--- src/rtl/noc_local_inject_arbiter_pkg.sv ---
// Shared definitions for the NoC local-port inject arbiter.
// State encodings and counter width used by the top and its tests.
package noc_local_inject_arbiter_pkg;

  localparam int NOC_DATA_W = 32;
  localparam int PKT_CNT_W  = 16;

  typedef enum logic {
    NOC_ARB_IDLE   = 1'b0,
    NOC_ARB_LOCKED = 1'b1
  } noc_arb_state_e;

endpackage

--- src/rtl/noc_local_inject_arbiter_rr.sv ---
// Combinational round-robin pick: first set request at or after ptr.
// Kept generic so router VC arbitration can reuse it.
module noc_local_inject_arbiter_rr #(
  parameter int NUM_REQ = 4,
  parameter int IDX_W   = $clog2(NUM_REQ)
) (
  input  logic [NUM_REQ-1:0] req,
  input  logic [IDX_W-1:0]   ptr,
  output logic [NUM_REQ-1:0] grant,
  output logic [IDX_W-1:0]   grant_idx,
  output logic               any
);

  logic [IDX_W-1:0] j;

  always_comb begin
    grant     = '0;
    grant_idx = '0;
    any       = 1'b0;
    j         = '0;
    for (int k = 0; k < NUM_REQ; k++) begin
      j = IDX_W'((int'(ptr) + k) % NUM_REQ);
      if (!any && req[j]) begin
        grant[j]  = 1'b1;
        grant_idx = j;
        any       = 1'b1;
      end
    end
  end

endmodule

--- src/rtl/noc_local_inject_arbiter.sv ---
// Packet-granular round-robin sharing of one router local input port.
// Holds the arbitration FSM, round-robin pointer and one output flit stage.
module noc_local_inject_arbiter
  import noc_local_inject_arbiter_pkg::*;
#(
  parameter int NUM_REQ = 4,
  parameter int DATA_W  = NOC_DATA_W
) (
  input  logic                        noc_clk,
  input  logic                        noc_rst,
  input  logic [NUM_REQ-1:0]          req_valid,
  output logic [NUM_REQ-1:0]          req_ready,
  input  logic [NUM_REQ*DATA_W-1:0]   req_flit,
  input  logic [NUM_REQ-1:0]          req_is_header,
  input  logic [NUM_REQ-1:0]          req_is_tail,
  output logic                        out_valid,
  input  logic                        out_ready,
  output logic [DATA_W-1:0]           out_flit,
  output logic                        out_is_header,
  output logic                        out_is_tail,
  output logic [$clog2(NUM_REQ)-1:0]  owner,
  output logic                        busy,
  output logic                        protocol_err,
  output logic [PKT_CNT_W-1:0]        pkt_count
);

  localparam int IDX_W = $clog2(NUM_REQ);

  noc_arb_state_e state;

  logic [IDX_W-1:0]   rr_ptr;
  logic [IDX_W-1:0]   arb_idx;
  logic [IDX_W-1:0]   sel_idx;
  logic [IDX_W-1:0]   ptr_nxt;
  logic [NUM_REQ-1:0] cand;
  logic [NUM_REQ-1:0] arb_grant;
  logic [NUM_REQ-1:0] lock_grant;
  logic [NUM_REQ-1:0] grant;
  logic [NUM_REQ-1:0] fire;
  logic               arb_any;
  logic               load_en;
  logic               xfer;
  logic               sel_hdr;
  logic               sel_tail;
  logic               gap;
  logic [DATA_W-1:0]  flit_arr [NUM_REQ];

  assign cand = req_valid & req_is_header;

  noc_local_inject_arbiter_rr #(
    .NUM_REQ (NUM_REQ),
    .IDX_W   (IDX_W)
  ) u_rr (
    .req       (cand),
    .ptr       (rr_ptr),
    .grant     (arb_grant),
    .grant_idx (arb_idx),
    .any       (arb_any)
  );

  always_comb begin
    for (int i = 0; i < NUM_REQ; i++) begin
      flit_arr[i] = req_flit[i*DATA_W +: DATA_W];
    end
  end

  assign lock_grant = NUM_REQ'(1) << owner;

  // gap blocks arbitration for the cycle right after a locked tail
  always_comb begin
    grant   = '0;
    sel_idx = owner;
    unique case (1'b1)
      (state == NOC_ARB_LOCKED): begin
        grant = lock_grant;
      end
      (state == NOC_ARB_IDLE && !gap && arb_any): begin
        grant   = arb_grant;
        sel_idx = arb_idx;
      end
      default: ;
    endcase
  end

  assign load_en   = !out_valid | out_ready;
  assign req_ready = (load_en && !noc_rst) ? grant : '0;
  assign fire      = req_valid & req_ready;
  assign xfer      = |fire;
  assign sel_hdr   = req_is_header[sel_idx];
  assign sel_tail  = req_is_tail[sel_idx];
  assign busy      = (state == NOC_ARB_LOCKED);

  assign ptr_nxt = (arb_idx == IDX_W'(NUM_REQ - 1)) ?
                   '0 : arb_idx + 1'b1;

  always_ff @(posedge noc_clk) begin
    if (noc_rst) begin
      state         <= NOC_ARB_IDLE;
      rr_ptr        <= '0;
      owner         <= '0;
      gap           <= 1'b0;
      out_valid     <= 1'b0;
      out_flit      <= '0;
      out_is_header <= 1'b0;
      out_is_tail   <= 1'b0;
      protocol_err  <= 1'b0;
      pkt_count     <= '0;
    end else begin
      if (load_en) begin
        out_valid <= xfer;
        if (xfer) begin
          out_flit      <= flit_arr[sel_idx];
          out_is_header <= sel_hdr;
          out_is_tail   <= sel_tail;
        end
      end
      gap <= 1'b0;
      if (state == NOC_ARB_IDLE &&
          |(req_valid & ~req_is_header)) begin
        protocol_err <= 1'b1;
      end
      unique case (state)
        NOC_ARB_IDLE: begin
          if (xfer) begin
            owner  <= arb_idx;
            rr_ptr <= ptr_nxt;
            if (sel_tail) begin
              pkt_count <= pkt_count + 1'b1;
            end else begin
              state <= NOC_ARB_LOCKED;
            end
          end
        end
        NOC_ARB_LOCKED: begin
          if (xfer && sel_tail) begin
            state     <= NOC_ARB_IDLE;
            gap       <= 1'b1;
            pkt_count <= pkt_count + 1'b1;
          end
        end
        default: ;
      endcase
    end
  end

endmodule
--- config.mk ---
export PLATFORM = ihp-sg13g2
export DESIGN_NAME = noc_local_inject_arbiter
export DESIGN_NICKNAME = d
export VERILOG_FILES = /design/src/rtl/noc_local_inject_arbiter_pkg.sv /design/src/rtl/noc_local_inject_arbiter_rr.sv /design/src/rtl/noc_local_inject_arbiter.sv
export SDC_FILE = /design/constraint.sdc
export NUM_CORES = 1
export LEC_CHECK = 0
export BUFFER_PORTS_ARGS = -buffer_cell sg13g2_buf_2
export CORE_ASPECT_RATIO = 1.5
export CORE_MARGIN = 22
export CORE_UTILIZATION = 35
export CTS_CLUSTER_SIZE = 6
export DETAILED_ROUTE_END_ITERATION = 7
export PLACE_DENSITY = 0.63
export SLEW_MARGIN = 20
export SYNTH_ARGS = -nofsm -noshare
export SYNTH_HDL_FRONTEND = slang
export SYNTH_SLANG_ARGS = --single-unit
--- constraint.sdc ---
create_clock -name noc_clk -period 1.9 [get_ports noc_clk]
set_input_delay 0.285 -clock noc_clk [delete_from_list [all_inputs] [get_ports noc_clk]]
set_output_delay 0.285 -clock noc_clk [all_outputs]
set_load 0.1 [all_outputs]
==> metrics.md, run 1 <==
| Metric | Value |
|---|---|
| Status | `complete, but fails checks` |
| Failing checks | `fanout limit` |
| Initial Utilization | `between 30% and 40%` |
| Net load switching power | `roughly 1.3 mW` |
| Main combinational cell family by area after synthesis | `multiplexers` |
| Clk pin slew, worst setup/hold paths | `0.03 ns` |
| RSZ-0062 raised after global routing | `no` |
| Pin count of the biggest net entering global routing | `17` |
| Die Y | `around 220 um` |
| Crit. End Element | `flip-flop` |
| Tmin final | `1.68 ns` |
| Worst Max-Slew Pin Slew | `around 0.24 ns` |
| Period utilization | `between 80% and 90%` |
| Inst Count DP | `approximately 620` |
| CP required | `2.08 ns` |
| Antenna cells | `0` |
| Final Util | `52.2%` |
| Simple-gate share of the synthesized area | `17.1%` |
| Placeable Area | `19400 um^2` |
| I/O pin count | `202` |
| Crit path cell chain | `nand3b_1 > a21o_1 > nand4_1 > buf_1 > a21oi_1 > or4_1 > buf_4 > buf_1 > mux2_1 > and2_1` |
| Post-DP HPWL | `16900 um` |
| Max-slew violation count | `0` |
| CTS tree | `built` |
| Layout Cells excl Fill | `655` |
| Rel. slew slack | `90.4%` |
| Hold WS | `0.163 ns` |
| Reg-to-reg startpoint | `rr_ptr[1]` |
| Antenna-violating nets left | `0` |
| Slowest stage delay, CP | `0.26 ns` |
| VDD IR max | `5970 uV` |
| Synthesized area per cell | `19.7 um^2` |
| Max-fanout violation count | `1` |
| Startpoint Class | `flip-flop` |
| Max Cap Viol | `0` |
| Metal2 global-route usage | `21.3%` |
| Unique masters post-synth | `32` |
| Combinational share of power | `26.5%` |
| Final hold vios | `0` |
| Pre-Repair DR Iteration Count | `4` |
| Switching share of power | `25.5%` |
| Worst Reg-to-Reg Cells | `10` |
| Levels on crit path | `10` |
| XOR/XNOR Fraction of Synth Area | `2.74%` |
| Initial antenna violation count | `0` |
| Input/output buffers | `~200` |
| Busiest layer in global routing | `Metal2` |
| R2r setup slk | `0.22 ns` |
| CP most frequent cell | `buf_1` |
| First-pass GRT wire length | `28500 um` |
| Flops & latches, synth | `58` |
| R2R Path End | `out_flit[14]` |
| YS warnings | `1` |
| Worst setup path startpoint | `rr_ptr[1]` |
| Via count | `3565` |
| GRT Total Usage | `between 7 and 8%` |
| Setup TNS | `0 ns` |
| Seq/Total Area, Yosys | `41.3%` |
| Clk buf depth | `2` |
| Internal cell power | `around 3.7 mW` |
| Area grow syn2layout | `47.3%` |
| Most frequent cells in the layout | `208 x buf_2, 58 x tiehi, 53 x dfrbpq_1` |
| Final setup violation count | `0` |
| Complex-gate fraction of the synthesized area | `5.85%` |
| Grt ovf | `0` |
| Remaining DRCs | `0` |
| Leak Pwr | `roughly 650 nW` |
| Cells after Synth | `~350` |
| Maximum net fanout on the critical path | `8` |
| Worst Setup EP | `out_flit[14]` |
| Reg power frac | `37.1%` |
| Crit path DAT | `1.86 ns` |
| Die ar. | `34200 um^2` |
| Die width | `between 150 and 200 um` |
| Fraction of layout cells with a size suffix above 1 | `36.9%` |
| Mux contribution to synthesized area | `27.8%` |
| Tapcell Cnt | `0` |
| Grt Metal3 use | `10.9%` |
| Cell Pwr Density | `491 nW/um^2` |
| Root Driver | `buf_8` |
| Vias in the first global route | `3741` |
| Crit path kind | `flip-flop to flip-flop` |
| Via density | `5.44` |
| Std cell rows | `45` |
| DRT Wirelength | `19600 um` |
| Net count, final | `between 700 and 800` |
| Gpl congestion | `0.626` |
| Top delay family on crit path | `simple AND/OR/NAND/NOR gates` |
| CP Buf/Inv Count | `3` |
| Clk_skew | `0.00704 ns` |
| # clock sinks | `58` |
| Commonest non-fill, non-tap cell in the layout | `buf_2` |
| Worst skew pair latency | `0.29 ns` |
| Mapped Area | `~6900 um^2` |
| Routed length per instance | `29.9 um` |
| TritonCTS Buffers | `17` |
| Initial DRC count | `138` |
| Metal4 usage | `0.233%` |
| Clk pwr share | `36.4%` |
| Slowest CP cell | `dfrbpq_1` |
| Htree depth | `4` |
| Min-delay worst type | `primary input to flip-flop` |
| Highest Clock Rate | `0.596 GHz` |
-- cells by family (layout without fill, tap and decap cells) --
group                     after synthesis  in the layout
and+or+nand+nor                       129            129
DFF                                    58             58
buffers and inverters                  41            290
AOI/OAI and AO/OA                      39             39
other                                   1             58
muxes                                  68             68
xor gates and xnor gates               13             13
-- power by group through the flow --
| stage | clock network [mW] | logic [mW] | registers (mW) |
|---|---|---|---|
| floorplan | 0 | 0.650 | 2.19 |
| global placement | 0 | 1.31 | 1.86 |
| detailed placement | 0 | 1.32 | 1.86 |
| CTS | 1.85 | 1.32 | 1.85 |
| global route | 1.90 | 1.39 | 1.86 |
| finish | 1.81 | 1.32 | 1.85 |
-- cell type report --
cell class              count  area, um^2
fillers                  1105        9290
multi-input cells         249        3680
flip-flops and latches     58        2850
repair buffers            249        2290
clock buffers              26         815
tie cells                  58         421
inverters                   9        50.8
clock inverters             6        32.7
-- sequential cells by signal, summed over array words and instances, names as in the netlist --
name,flops
protocol_err,1
rr_ptr,2
out_is_tail,1
pkt_count,16
gap,1
owner,2
out_flit,32
busy,1
out_valid,1
out_is_header,1
-- worst min-delay path by stage --
stage	from	end	slack, ns	depth (start not counted)
after floorplan	rr_ptr[1]	rr_ptr[1]	0.39	3
after global placement	protocol_err	protocol_err	0.27	2
after detailed placement	protocol_err	protocol_err	0.29	2
after CTS	noc_rst	rr_ptr[1]	0.16	2
after global routing	noc_rst	rr_ptr[1]	0.15	2
final	noc_rst	rr_ptr[1]	0.16	2
-- synth_stat cells --
library cell / count / share of area [%]
a21o_1: 3 / 0.55
nor2b_1: 3 / 0.40
inv_1: 8 / 0.63
a22oi_1: 3 / 0.47
nand2b_1: 6 / 0.79
a221oi_1: 4 / 0.84
nand3_1: 10 / 1.3
o21ai_1: 11 / 1.5
or2_1: 4 / 0.53
mux4_1: 34 / 19
and4_1: 2 / 0.42
tiehi: 1 / 0.11
mux2_1: 34 / 9.0
nand4_1: 14 / 2.2
a21o_2: 1 / 0.21
buf_2: 11 / 1.5
nor2_1: 25 / 2.6
xor2_1: 12 / 2.5
inv_2: 1 / 0.11
a21oi_1: 16 / 2.1
or4_1: 3 / 0.63
xnor2_1: 1 / 0.21
dfrbpq_1: 58 / 41
nand2_1: 10 / 1.1
buf_8: 3 / 1.0
and2_1: 41 / 5.4
and3_2: 1 / 0.18
buf_1: 18 / 1.9
or3_1: 2 / 0.37
nand3b_1: 2 / 0.37
a21oi_2: 1 / 0.21
nor3_1: 6 / 0.79
-- per-stage QoR --
step | instance area, um^2 | total power, mW | worst slack (ns)
after floorplan | 7300 | 2.84 | 0.103
after global placement | 9290 | 3.17 | 0.0364
after detailed placement | 9290 | 3.18 | 0.0180
after CTS | 10100 | 5.02 | 0.133
after global routing | 10100 | 5.15 | 0.0625
final | 10100 | 4.98 | 0.221
-- worst reg2reg max path, stage by stage, from the launching register on --
cell and delay, ns:
dfrbpq_1 0.26, nand3b_1 0.13, a21o_1 0.13, nand4_1 0.14
buf_1 0.11, a21oi_1 0.07, or4_1 0.14, buf_4 0.15
buf_1 0.17, mux2_1 0.19, and2_1 0.07
-- what timing repair did --
action,in CTS,in global routing
resized for setup,0,2
setup buffers,0,0
hold buffers,0,0
setup endpoints to repair,0,8
-- metal layers --
layer	vias to the layer above	part of all wire, %	wire length [um]
Metal2	1589	58	11400
Metal1	1891	-	-
Metal4	2	1.9	367
Metal3	83	40	7770
Metal5	-	0.061	12
(Power assumes the default switching activity.)
==> run 2, diff against run 1 <==
--- a/config.mk
+++ b/config.mk
@@ -9,6 +9,7 @@
 export CORE_ASPECT_RATIO = 1.5
 export CORE_MARGIN = 22
 export CORE_UTILIZATION = 35
+export CTS_BUF_LIST = sg13g2_buf_8
 export CTS_CLUSTER_SIZE = 6
 export DETAILED_ROUTE_END_ITERATION = 7
 export PLACE_DENSITY = 0.63
==> constraint.sdc (replaced) <==
create_clock -name noc_clk -period 2.2 [get_ports noc_clk]
set_input_delay 0.33 -clock noc_clk [delete_from_list [all_inputs] [get_ports noc_clk]]
set_output_delay 0.33 -clock noc_clk [all_outputs]
set_load 0.1 [all_outputs]
==> run 2 against run 1 <==
  * The flow still finishes with violations (fanout limit)
  * Combinational power shrank 17%
  * Wire length shrank 1.5%
  * Cell count decreased by 3.8%
  * Fmax shrank 12%
  * Sequential power down 14%
  * First-iteration DRC count increased by 45%
  * Die area unchanged
  * Largest power group unchanged
==> metrics.md, run 2 (synthesis results as in run 1) <==
| Metric | Value |
|---|---|
| Setup TNS | `0 ns (unchanged)` |
| Root Driver | `buf_8` |
| VDD IR max | `5560 uV (-6.8%)` |
| Crit path DAT | `2.02 ns (+0.16 ns)` |
| Fraction of layout cells with a size suffix above 1 | `36.8% (-0.12 points)` |
| Max-slew violation count | `0 (unchanged)` |
| Remaining DRCs | `0 (unchanged)` |
| Slowest stage delay, CP | `0.21 ns (-0.05 ns)` |
| CP required | `2.31 ns (+0.23 ns)` |
| Maximum net fanout on the critical path | `8 (unchanged)` |
| Grt ovf | `0 (unchanged)` |
| Crit. End Element | `flip-flop` |
| Commonest non-fill, non-tap cell in the layout | `buf_2` |
| Crit path kind | `flip-flop to flip-flop` |
| Via density | `5.64 (+3.6%)` |
| Die ar. | `34200 um^2 (unchanged)` |
| Fill cells | `1162 (+5.2%)` |
| Worst Max-Slew Pin Slew | `0.235 ns (-0.00722 ns)` |
| Rel. slew slack | `90.6% (+0.29 points)` |
| Leak Pwr | `674 nW (+3.3%)` |
| Post-CTS setup repair buffer count | `0 (unchanged)` |
| Post-DP HPWL | `16200 um (-4.0%)` |
| Initial antenna violation count | `0 (unchanged)` |
| Top flop regs | `out_flit: 32 flops, pkt_count: 16 flops` |
| Slowest CP cell | `or4_1` |
| Reg power frac | `44.3% (+7.2 points)` |
| Input/output buffers | `201 (unchanged)` |
| Max-fanout violation count | `1 (unchanged)` |
| Initial Utilization | `35.4% (unchanged)` |
| Max Cap Viol | `0 (unchanged)` |
| Pre-Repair DR Iteration Count | `6 (+2)` |
| # clock sinks | `58 (unchanged)` |
| Htree depth | `4 (unchanged)` |
| Failing checks | `fanout limit` |
| Vias in the first global route | `3772 (+0.83%)` |
| Combinational share of power | `30.7% (+4.2 points)` |
| Highest Clock Rate | `0.525 GHz (-12%)` |
| Die Y | `216 um (unchanged)` |
| Switching share of power | `27.5% (+2.1 points)` |
| CP Buf/Inv Count | `6 (+3)` |
| Internal cell power | `2.60 mW (-30%)` |
| Worst skew pair latency | `0.23 ns (-0.06 ns)` |
| Startpoint Class | `flip-flop` |
| Clk buf depth | `2 (unchanged)` |
| Die width | `158 um (unchanged)` |
| TritonCTS Buffers | `17 (unchanged)` |
| Clk pin slew, worst setup/hold paths | `0.03 ns (about the same)` |
| Final setup violation count | `0 (unchanged)` |
| Top delay family on crit path | `buffers and inverters` |
| GRT Total Usage | `7.58% (-0.17 points)` |
| Max reg flops | `32 (unchanged)` |
| Net count, final | `769 (-2.0%)` |
| Antenna cells | `0 (unchanged)` |
| Final Util | `48.9% (-3.3 points)` |
| Crit path cell chain | `buf_1 > buf_1 > inv_1 > nor2_1 > or4_1 > nand3_1 > buf_2 > buf_2 > buf_2 > mux4_1 > mux2_1 > and2_1` |
| Min-delay worst type | `flip-flop to flip-flop` |
| Routed length per instance | `30.7 um (+2.5%)` |
| First-pass GRT wire length | `27800 um (-2.3%)` |
| Placeable Area | `19400 um^2 (unchanged)` |
| Hold buffers post-CTS | `0 (unchanged)` |
| Gpl congestion | `0.613 (-2.2%)` |
| Cell Pwr Density | `378 nW/um^2 (-23%)` |
| Pin count of the biggest net entering global routing | `17 (unchanged)` |
| Clk pwr share | `25.0% (-11 points)` |
| RSZ-0062 raised after global routing | `no` |
| CP most frequent cell | `buf_2` |
| Std cell rows | `45 (unchanged)` |
| Antenna-violating nets left | `0 (unchanged)` |
| I/O pin count | `202 (unchanged)` |
| Area grow syn2layout | `38.1%` |
| Net load switching power | `988 uW (-22%)` |
| Most frequent cells in the layout | `211 x buf_2, 58 x dfrbpq_1, 58 x tiehi` |
| Period utilization | `86.6% (-1.7 points)` |
| DRT Wirelength | `19300 um (-1.5%)` |
| Tapcell Cnt | `0 (unchanged)` |
| Tmin final | `1.91 ns (+0.227 ns)` |
| Via count | `3554 (-0.31%)` |
| Largest Register | `out_flit` |
| Final hold vios | `0 (unchanged)` |
| CTS tree | `built` |
| Status | `complete, but fails checks` |
| Clk_skew | `0.00666 ns (-0.000381 ns)` |
| Initial DRC count | `200 (+45%)` |
| # resized after CTS | `0 (unchanged)` |
==> run 2: changes by cell type in the layout (fill, tap and decap cells not counted) <==
cell	delta
dfrbpq_1	+5
buf_2	+3
buf_16	-16
buf_4	-3
dfrbpq_2	-5
buf_1	-20
buf_8	+11
==> run 2: through the flow <==
step                      area, um^2  total power [mW]  hold WS, ns  std cells  worst slack, ns
after floorplan                 7300              2.45        0.395        406            0.283
after global placement          9070              2.69        0.278        607            0.203
after detailed placement        9070              2.70        0.280        607            0.141
after CTS                       9500              3.62        0.288        630            0.316
after global routing            9500              3.73        0.291        630            0.171
final                           9500              3.59        0.283        630            0.294
==> run 2: power by group through the flow <==
stage	Clock, mW	Combinational [mW]	Sequential (mW)
after floorplan	0	0.561	1.89
after global placement	0	1.09	1.60
after detailed placement	0	1.10	1.60
after CTS	0.919	1.11	1.59
after global routing	0.972	1.16	1.60
final	0.897	1.10	1.59
==> run 2: metal layers <==
| metal | track usage [%] | wire (um) | up-vias |
|---|---|---|---|
| Metal3 | 10.6 | 7640 | 114 |
| Metal2 | 21.0 | 11000 | 1586 |
| Metal1 | - | - | 1850 |
| Metal4 | 0.316 | 687 | 4 |
| Metal5 | 0 | 15 | - |
==> run 2: final timing paths <==
check / startpoint / to / slack, ns / cells past startpoint
max reg2reg: rr_ptr[1] / out_flit[28] / 0.29 / 12
min: protocol_err / protocol_err / 0.28 / 2
min reg2reg: protocol_err / protocol_err / 0.28 / 2
max: rr_ptr[1] / out_flit[28] / 0.29 / 12
==> run 2: tightest hold or removal path: stages (launching register included) <==
cell	delay, ns
dfrbpq_1	0.18
a21oi_1	0.04
nor2_1	0.03
==> run 2: cell type report <==
cell class	instances	area [um^2]	area share [%]
multi-input combinational	249	3680	38.7
tie	58	421	4.43
clock buffer	17	401	4.22
sequential	58	2840	29.9
timing repair buffer	233	2070	21.8
inverter	9	50.8	0.535
clock inverter	6	32.7	0.344
==> run 3, diff against run 2 <==
--- a/config.mk
+++ b/config.mk
@@ -12,7 +12,7 @@
 export CTS_BUF_LIST = sg13g2_buf_8
 export CTS_CLUSTER_SIZE = 6
 export DETAILED_ROUTE_END_ITERATION = 7
-export PLACE_DENSITY = 0.63
+export PLACE_DENSITY = 0.65
 export SLEW_MARGIN = 20
 export SYNTH_ARGS = -nofsm -noshare
 export SYNTH_HDL_FRONTEND = slang
==> constraint.sdc (replaced) <==
create_clock -name noc_clk -period 1.6 [get_ports noc_clk]
set_input_delay 0.24 -clock noc_clk [delete_from_list [all_inputs] [get_ports noc_clk]]
set_output_delay 0.24 -clock noc_clk [all_outputs]
set_load 0.1 [all_outputs]
==> run 3 against run 2 <==
  * The run still ends with fanout limit unresolved
  * Critical endpoint is now pkt_count[7]
  * Count of clock-buffer cells in the layout is the same
  * Core utilization grew 5.3 points
  * Hold slack gained 0.0055 ns
  * Power grew 46%
  * Fmax grew 20%
  * Critical path type unchanged
  * Setup slack lost 0.28 ns
  * Design area grew 11%
  * Largest cell class unchanged
  * Via count grew 5.1%
==> metrics.md, run 3 (synthesis results as in run 1) <==
| Metric | Value |
|---|---|
| Status | `complete, but fails checks` |
| Failing checks | `fanout limit` |
| Std cell rows | `45 (unchanged)` |
| Most frequent cells in the layout | `203 x buf_2, 58 x tiehi, 56 x buf_1` |
| Clk buf depth | `2 (unchanged)` |
| Maximum net fanout on the critical path | `6 (-2)` |
| Period utilization | `99.4% (+13 points)` |
| Metal2 WL | `11300 um (+3.1%)` |
| Highest Clock Rate | `0.629 GHz (+20%)` |
| Fill cells | `1106 (-4.8%)` |
| Wire length on Metal3 | `8550 um (+12%)` |
| CP required | `1.70 ns (-0.61 ns)` |
| Tmin final | `1.59 ns (-0.315 ns)` |
| Startpoint Class | `flip-flop` |
| Hold path endpoint | `protocol_err` |
| DRT Wirelength | `20600 um (+6.8%)` |
| Leak Pwr | `632 nW (-6.3%)` |
| Die ar. | `34200 um^2 (unchanged)` |
| Worst skew pair latency | `0.23 ns (about the same)` |
| Hold Path Depth | `2 (unchanged)` |
| Via count | `3735 (+5.1%)` |
| Fraction of layout cells with a size suffix above 1 | `38.8% (+2.0 points)` |
| Die width | `158 um (unchanged)` |
| Clk pin slew, worst setup/hold paths | `0.03 ns (about the same)` |
| Crit path DAT | `1.69 ns (-0.33 ns)` |
| Via density | `5.41 (-4.2%)` |
| Max-fanout violation count | `1 (unchanged)` |
| Grt ovf | `0 (unchanged)` |
| Tapcell Cnt | `0 (unchanged)` |
| Metal4 wire length | `754 um (+9.8%)` |
| R2r setup slk | `0.009 ns (-0.28 ns)` |
| Post-DP HPWL | `17800 um (+9.8%)` |
| Vias in the first global route | `3872 (+2.7%)` |
| Worst Max-Slew Pin Slew | `0.232 ns (-0.00240 ns)` |
| Pre-Repair DR Iteration Count | `4 (-2)` |
| Max-slew violation count | `0 (unchanged)` |
| CP Buf/Inv Count | `2 (-4)` |
| Final setup violation count | `0 (unchanged)` |
| Largest Register | `out_flit` |
| Pin count of the biggest net entering global routing | `17 (unchanged)` |
| Commonest non-fill, non-tap cell in the layout | `buf_2` |
| I/O pin count | `202 (unchanged)` |
| Antenna cells | `0 (unchanged)` |
| R2R Path End | `pkt_count[7]` |
| Initial Utilization | `35.4% (unchanged)` |
| Reg-to-reg startpoint | `busy` |
| Top flop regs | `out_flit: 32 flops, pkt_count: 16 flops` |
| CTS tree | `built` |
| Slowest stage delay, CP | `0.28 ns (+0.07 ns)` |
| TritonCTS Buffers | `17 (unchanged)` |
| Fin area | `10500 um^2 (+11%)` |
| # clock sinks | `58 (unchanged)` |
| Die Y | `216 um (unchanged)` |
| Crit. End Element | `flip-flop` |
| Routed length per instance | `29.8 um (-2.7%)` |
| Worst Reg-to-Reg Cells | `10 (-2)` |
| Net count, final | `823 (+7.0%)` |
| Area of the multi-input gates | `3710 um^2 (+0.84%)` |
| Crit path cell chain | `or2_1 > a21o_2 > a221oi_1 > a21oi_2 > mux4_1 > buf_8 > buf_1 > nand4_1 > xor2_1 > nor2_1` |
| Htree depth | `4 (unchanged)` |
| Root Driver | `buf_8` |
| Initial DRC count | `189 (-5.5%)` |
| Max reg flops | `32 (unchanged)` |
| Final hold vios | `0 (unchanged)` |
| Worst hold path startpoint | `protocol_err` |
| Input/output buffers | `201 (unchanged)` |
| Remaining DRCs | `0 (unchanged)` |
| Rel. slew slack | `90.7% (+0.096 points)` |
| First-pass GRT wire length | `29700 um (+6.6%)` |
| Final Util | `54.2% (+5.3 points)` |
| Crit path kind | `flip-flop to flip-flop` |
| RSZ-0062 raised after global routing | `yes` |
| Post-DP Area | `9880 um^2 (+9.0%)` |
| Area grow syn2layout | `53.0%` |
| Slowest CP cell | `mux4_1` |
| Clk_skew | `0.00412 ns (-0.00254 ns)` |
| Antenna-violating nets left | `0 (unchanged)` |
| Initial antenna violation count | `0 (unchanged)` |
| Top delay family on crit path | `compound AO/OA/AOI/OAI gates` |
| Sequential cell area | `2860 um^2 (+0.57%)` |
| Min-delay worst type | `flip-flop to flip-flop` |
| Cell Pwr Density | `496 nW/um^2 (+31%)` |
| Gpl congestion | `0.617 (+0.70%)` |
| Max Cap Viol | `0 (unchanged)` |
| Placeable Area | `19400 um^2 (unchanged)` |
| VDD IR max | `6390 uV (+15%)` |
| GRT Total Usage | `8.20% (+0.62 points)` |
-- run 3: cell type report --
cell class / count / area share, %
repair buffers: 287 / 28.6
clock buffers: 17 / 3.81
clock inverters: 13 / 0.672
flip-flops and latches: 58 / 27.1
inverters: 9 / 0.500
tie cells: 58 / 4.00
multi-input cells: 249 / 35.3
-- run 3: how the worst max path moves through the flow --
stage            startpoint             to  slack [ns]  cells after the start
2_1_floorplan          busy   pkt_count[5]       -0.15                     11
3_3_place_gp   req_valid[2]  pkt_count[15]       -0.12                     11
3_5_place_dp   req_valid[0]   out_flit[10]       -0.21                     10
4_1_cts                busy   pkt_count[8]      -0.005                     10
5_1_grt           rr_ptr[1]  pkt_count[14]       -0.12                      9
6_report               busy   pkt_count[7]       0.009                     10
-- run 3: report_power, final --
group	total (mW)	internal [mW]	switching, mW
Sequential	2.19	2.14	0.0487
Clock	1.26	0.795	0.468
Combinational	1.77	0.859	0.913
Total	5.22	3.79	1.43
-- run 3: stage by stage --
stage,std cells,hold WS [ns],setup WS [ns],TNS [ns],power [mW]
global placement,654,0.292,-0.119,-3.67,3.91
floorplan,406,0.395,-0.153,-4.20,3.39
detailed placement,654,0.284,-0.208,-6.11,3.93
global route,691,0.327,-0.124,-1.88,5.43
CTS,688,0.292,-0.00474,-0.00660,5.23
finish,691,0.289,0.00940,0,5.22
-- run 3: what timing repair did --
| action | 4_1_cts | 5_1_grt |
|---|---|---|
| resized for setup | 6 | 15 |
| hold buffers | 0 | 0 |
| setup buffers | 4 | 4 |
| endpoints found under the hold margin | 0 | 0 |
| pin swaps | 5 | 13 |
| endpoints found under the setup margin | 25 | 47 |
-- run 3: metal layers --
layer	GRT usage (%)	part of all wire [%]	up-vias
Metal2	22.4	55	1662
Metal4	0.233	3.7	0
Metal1	-	-	1975
Metal5	0	0	-
Metal3	11.7	41	98
-- run 3: worst reg2reg max path, stage delays in order (launching register included) --
cell and delay (ns):
dfrbpq_2 0.18, or2_1 0.13, a21o_2 0.15, a221oi_1 0.13, a21oi_2 0.09, mux4_1 0.28
buf_8 0.11, buf_1 0.08, nand4_1 0.11, xor2_1 0.14, nor2_1 0.07
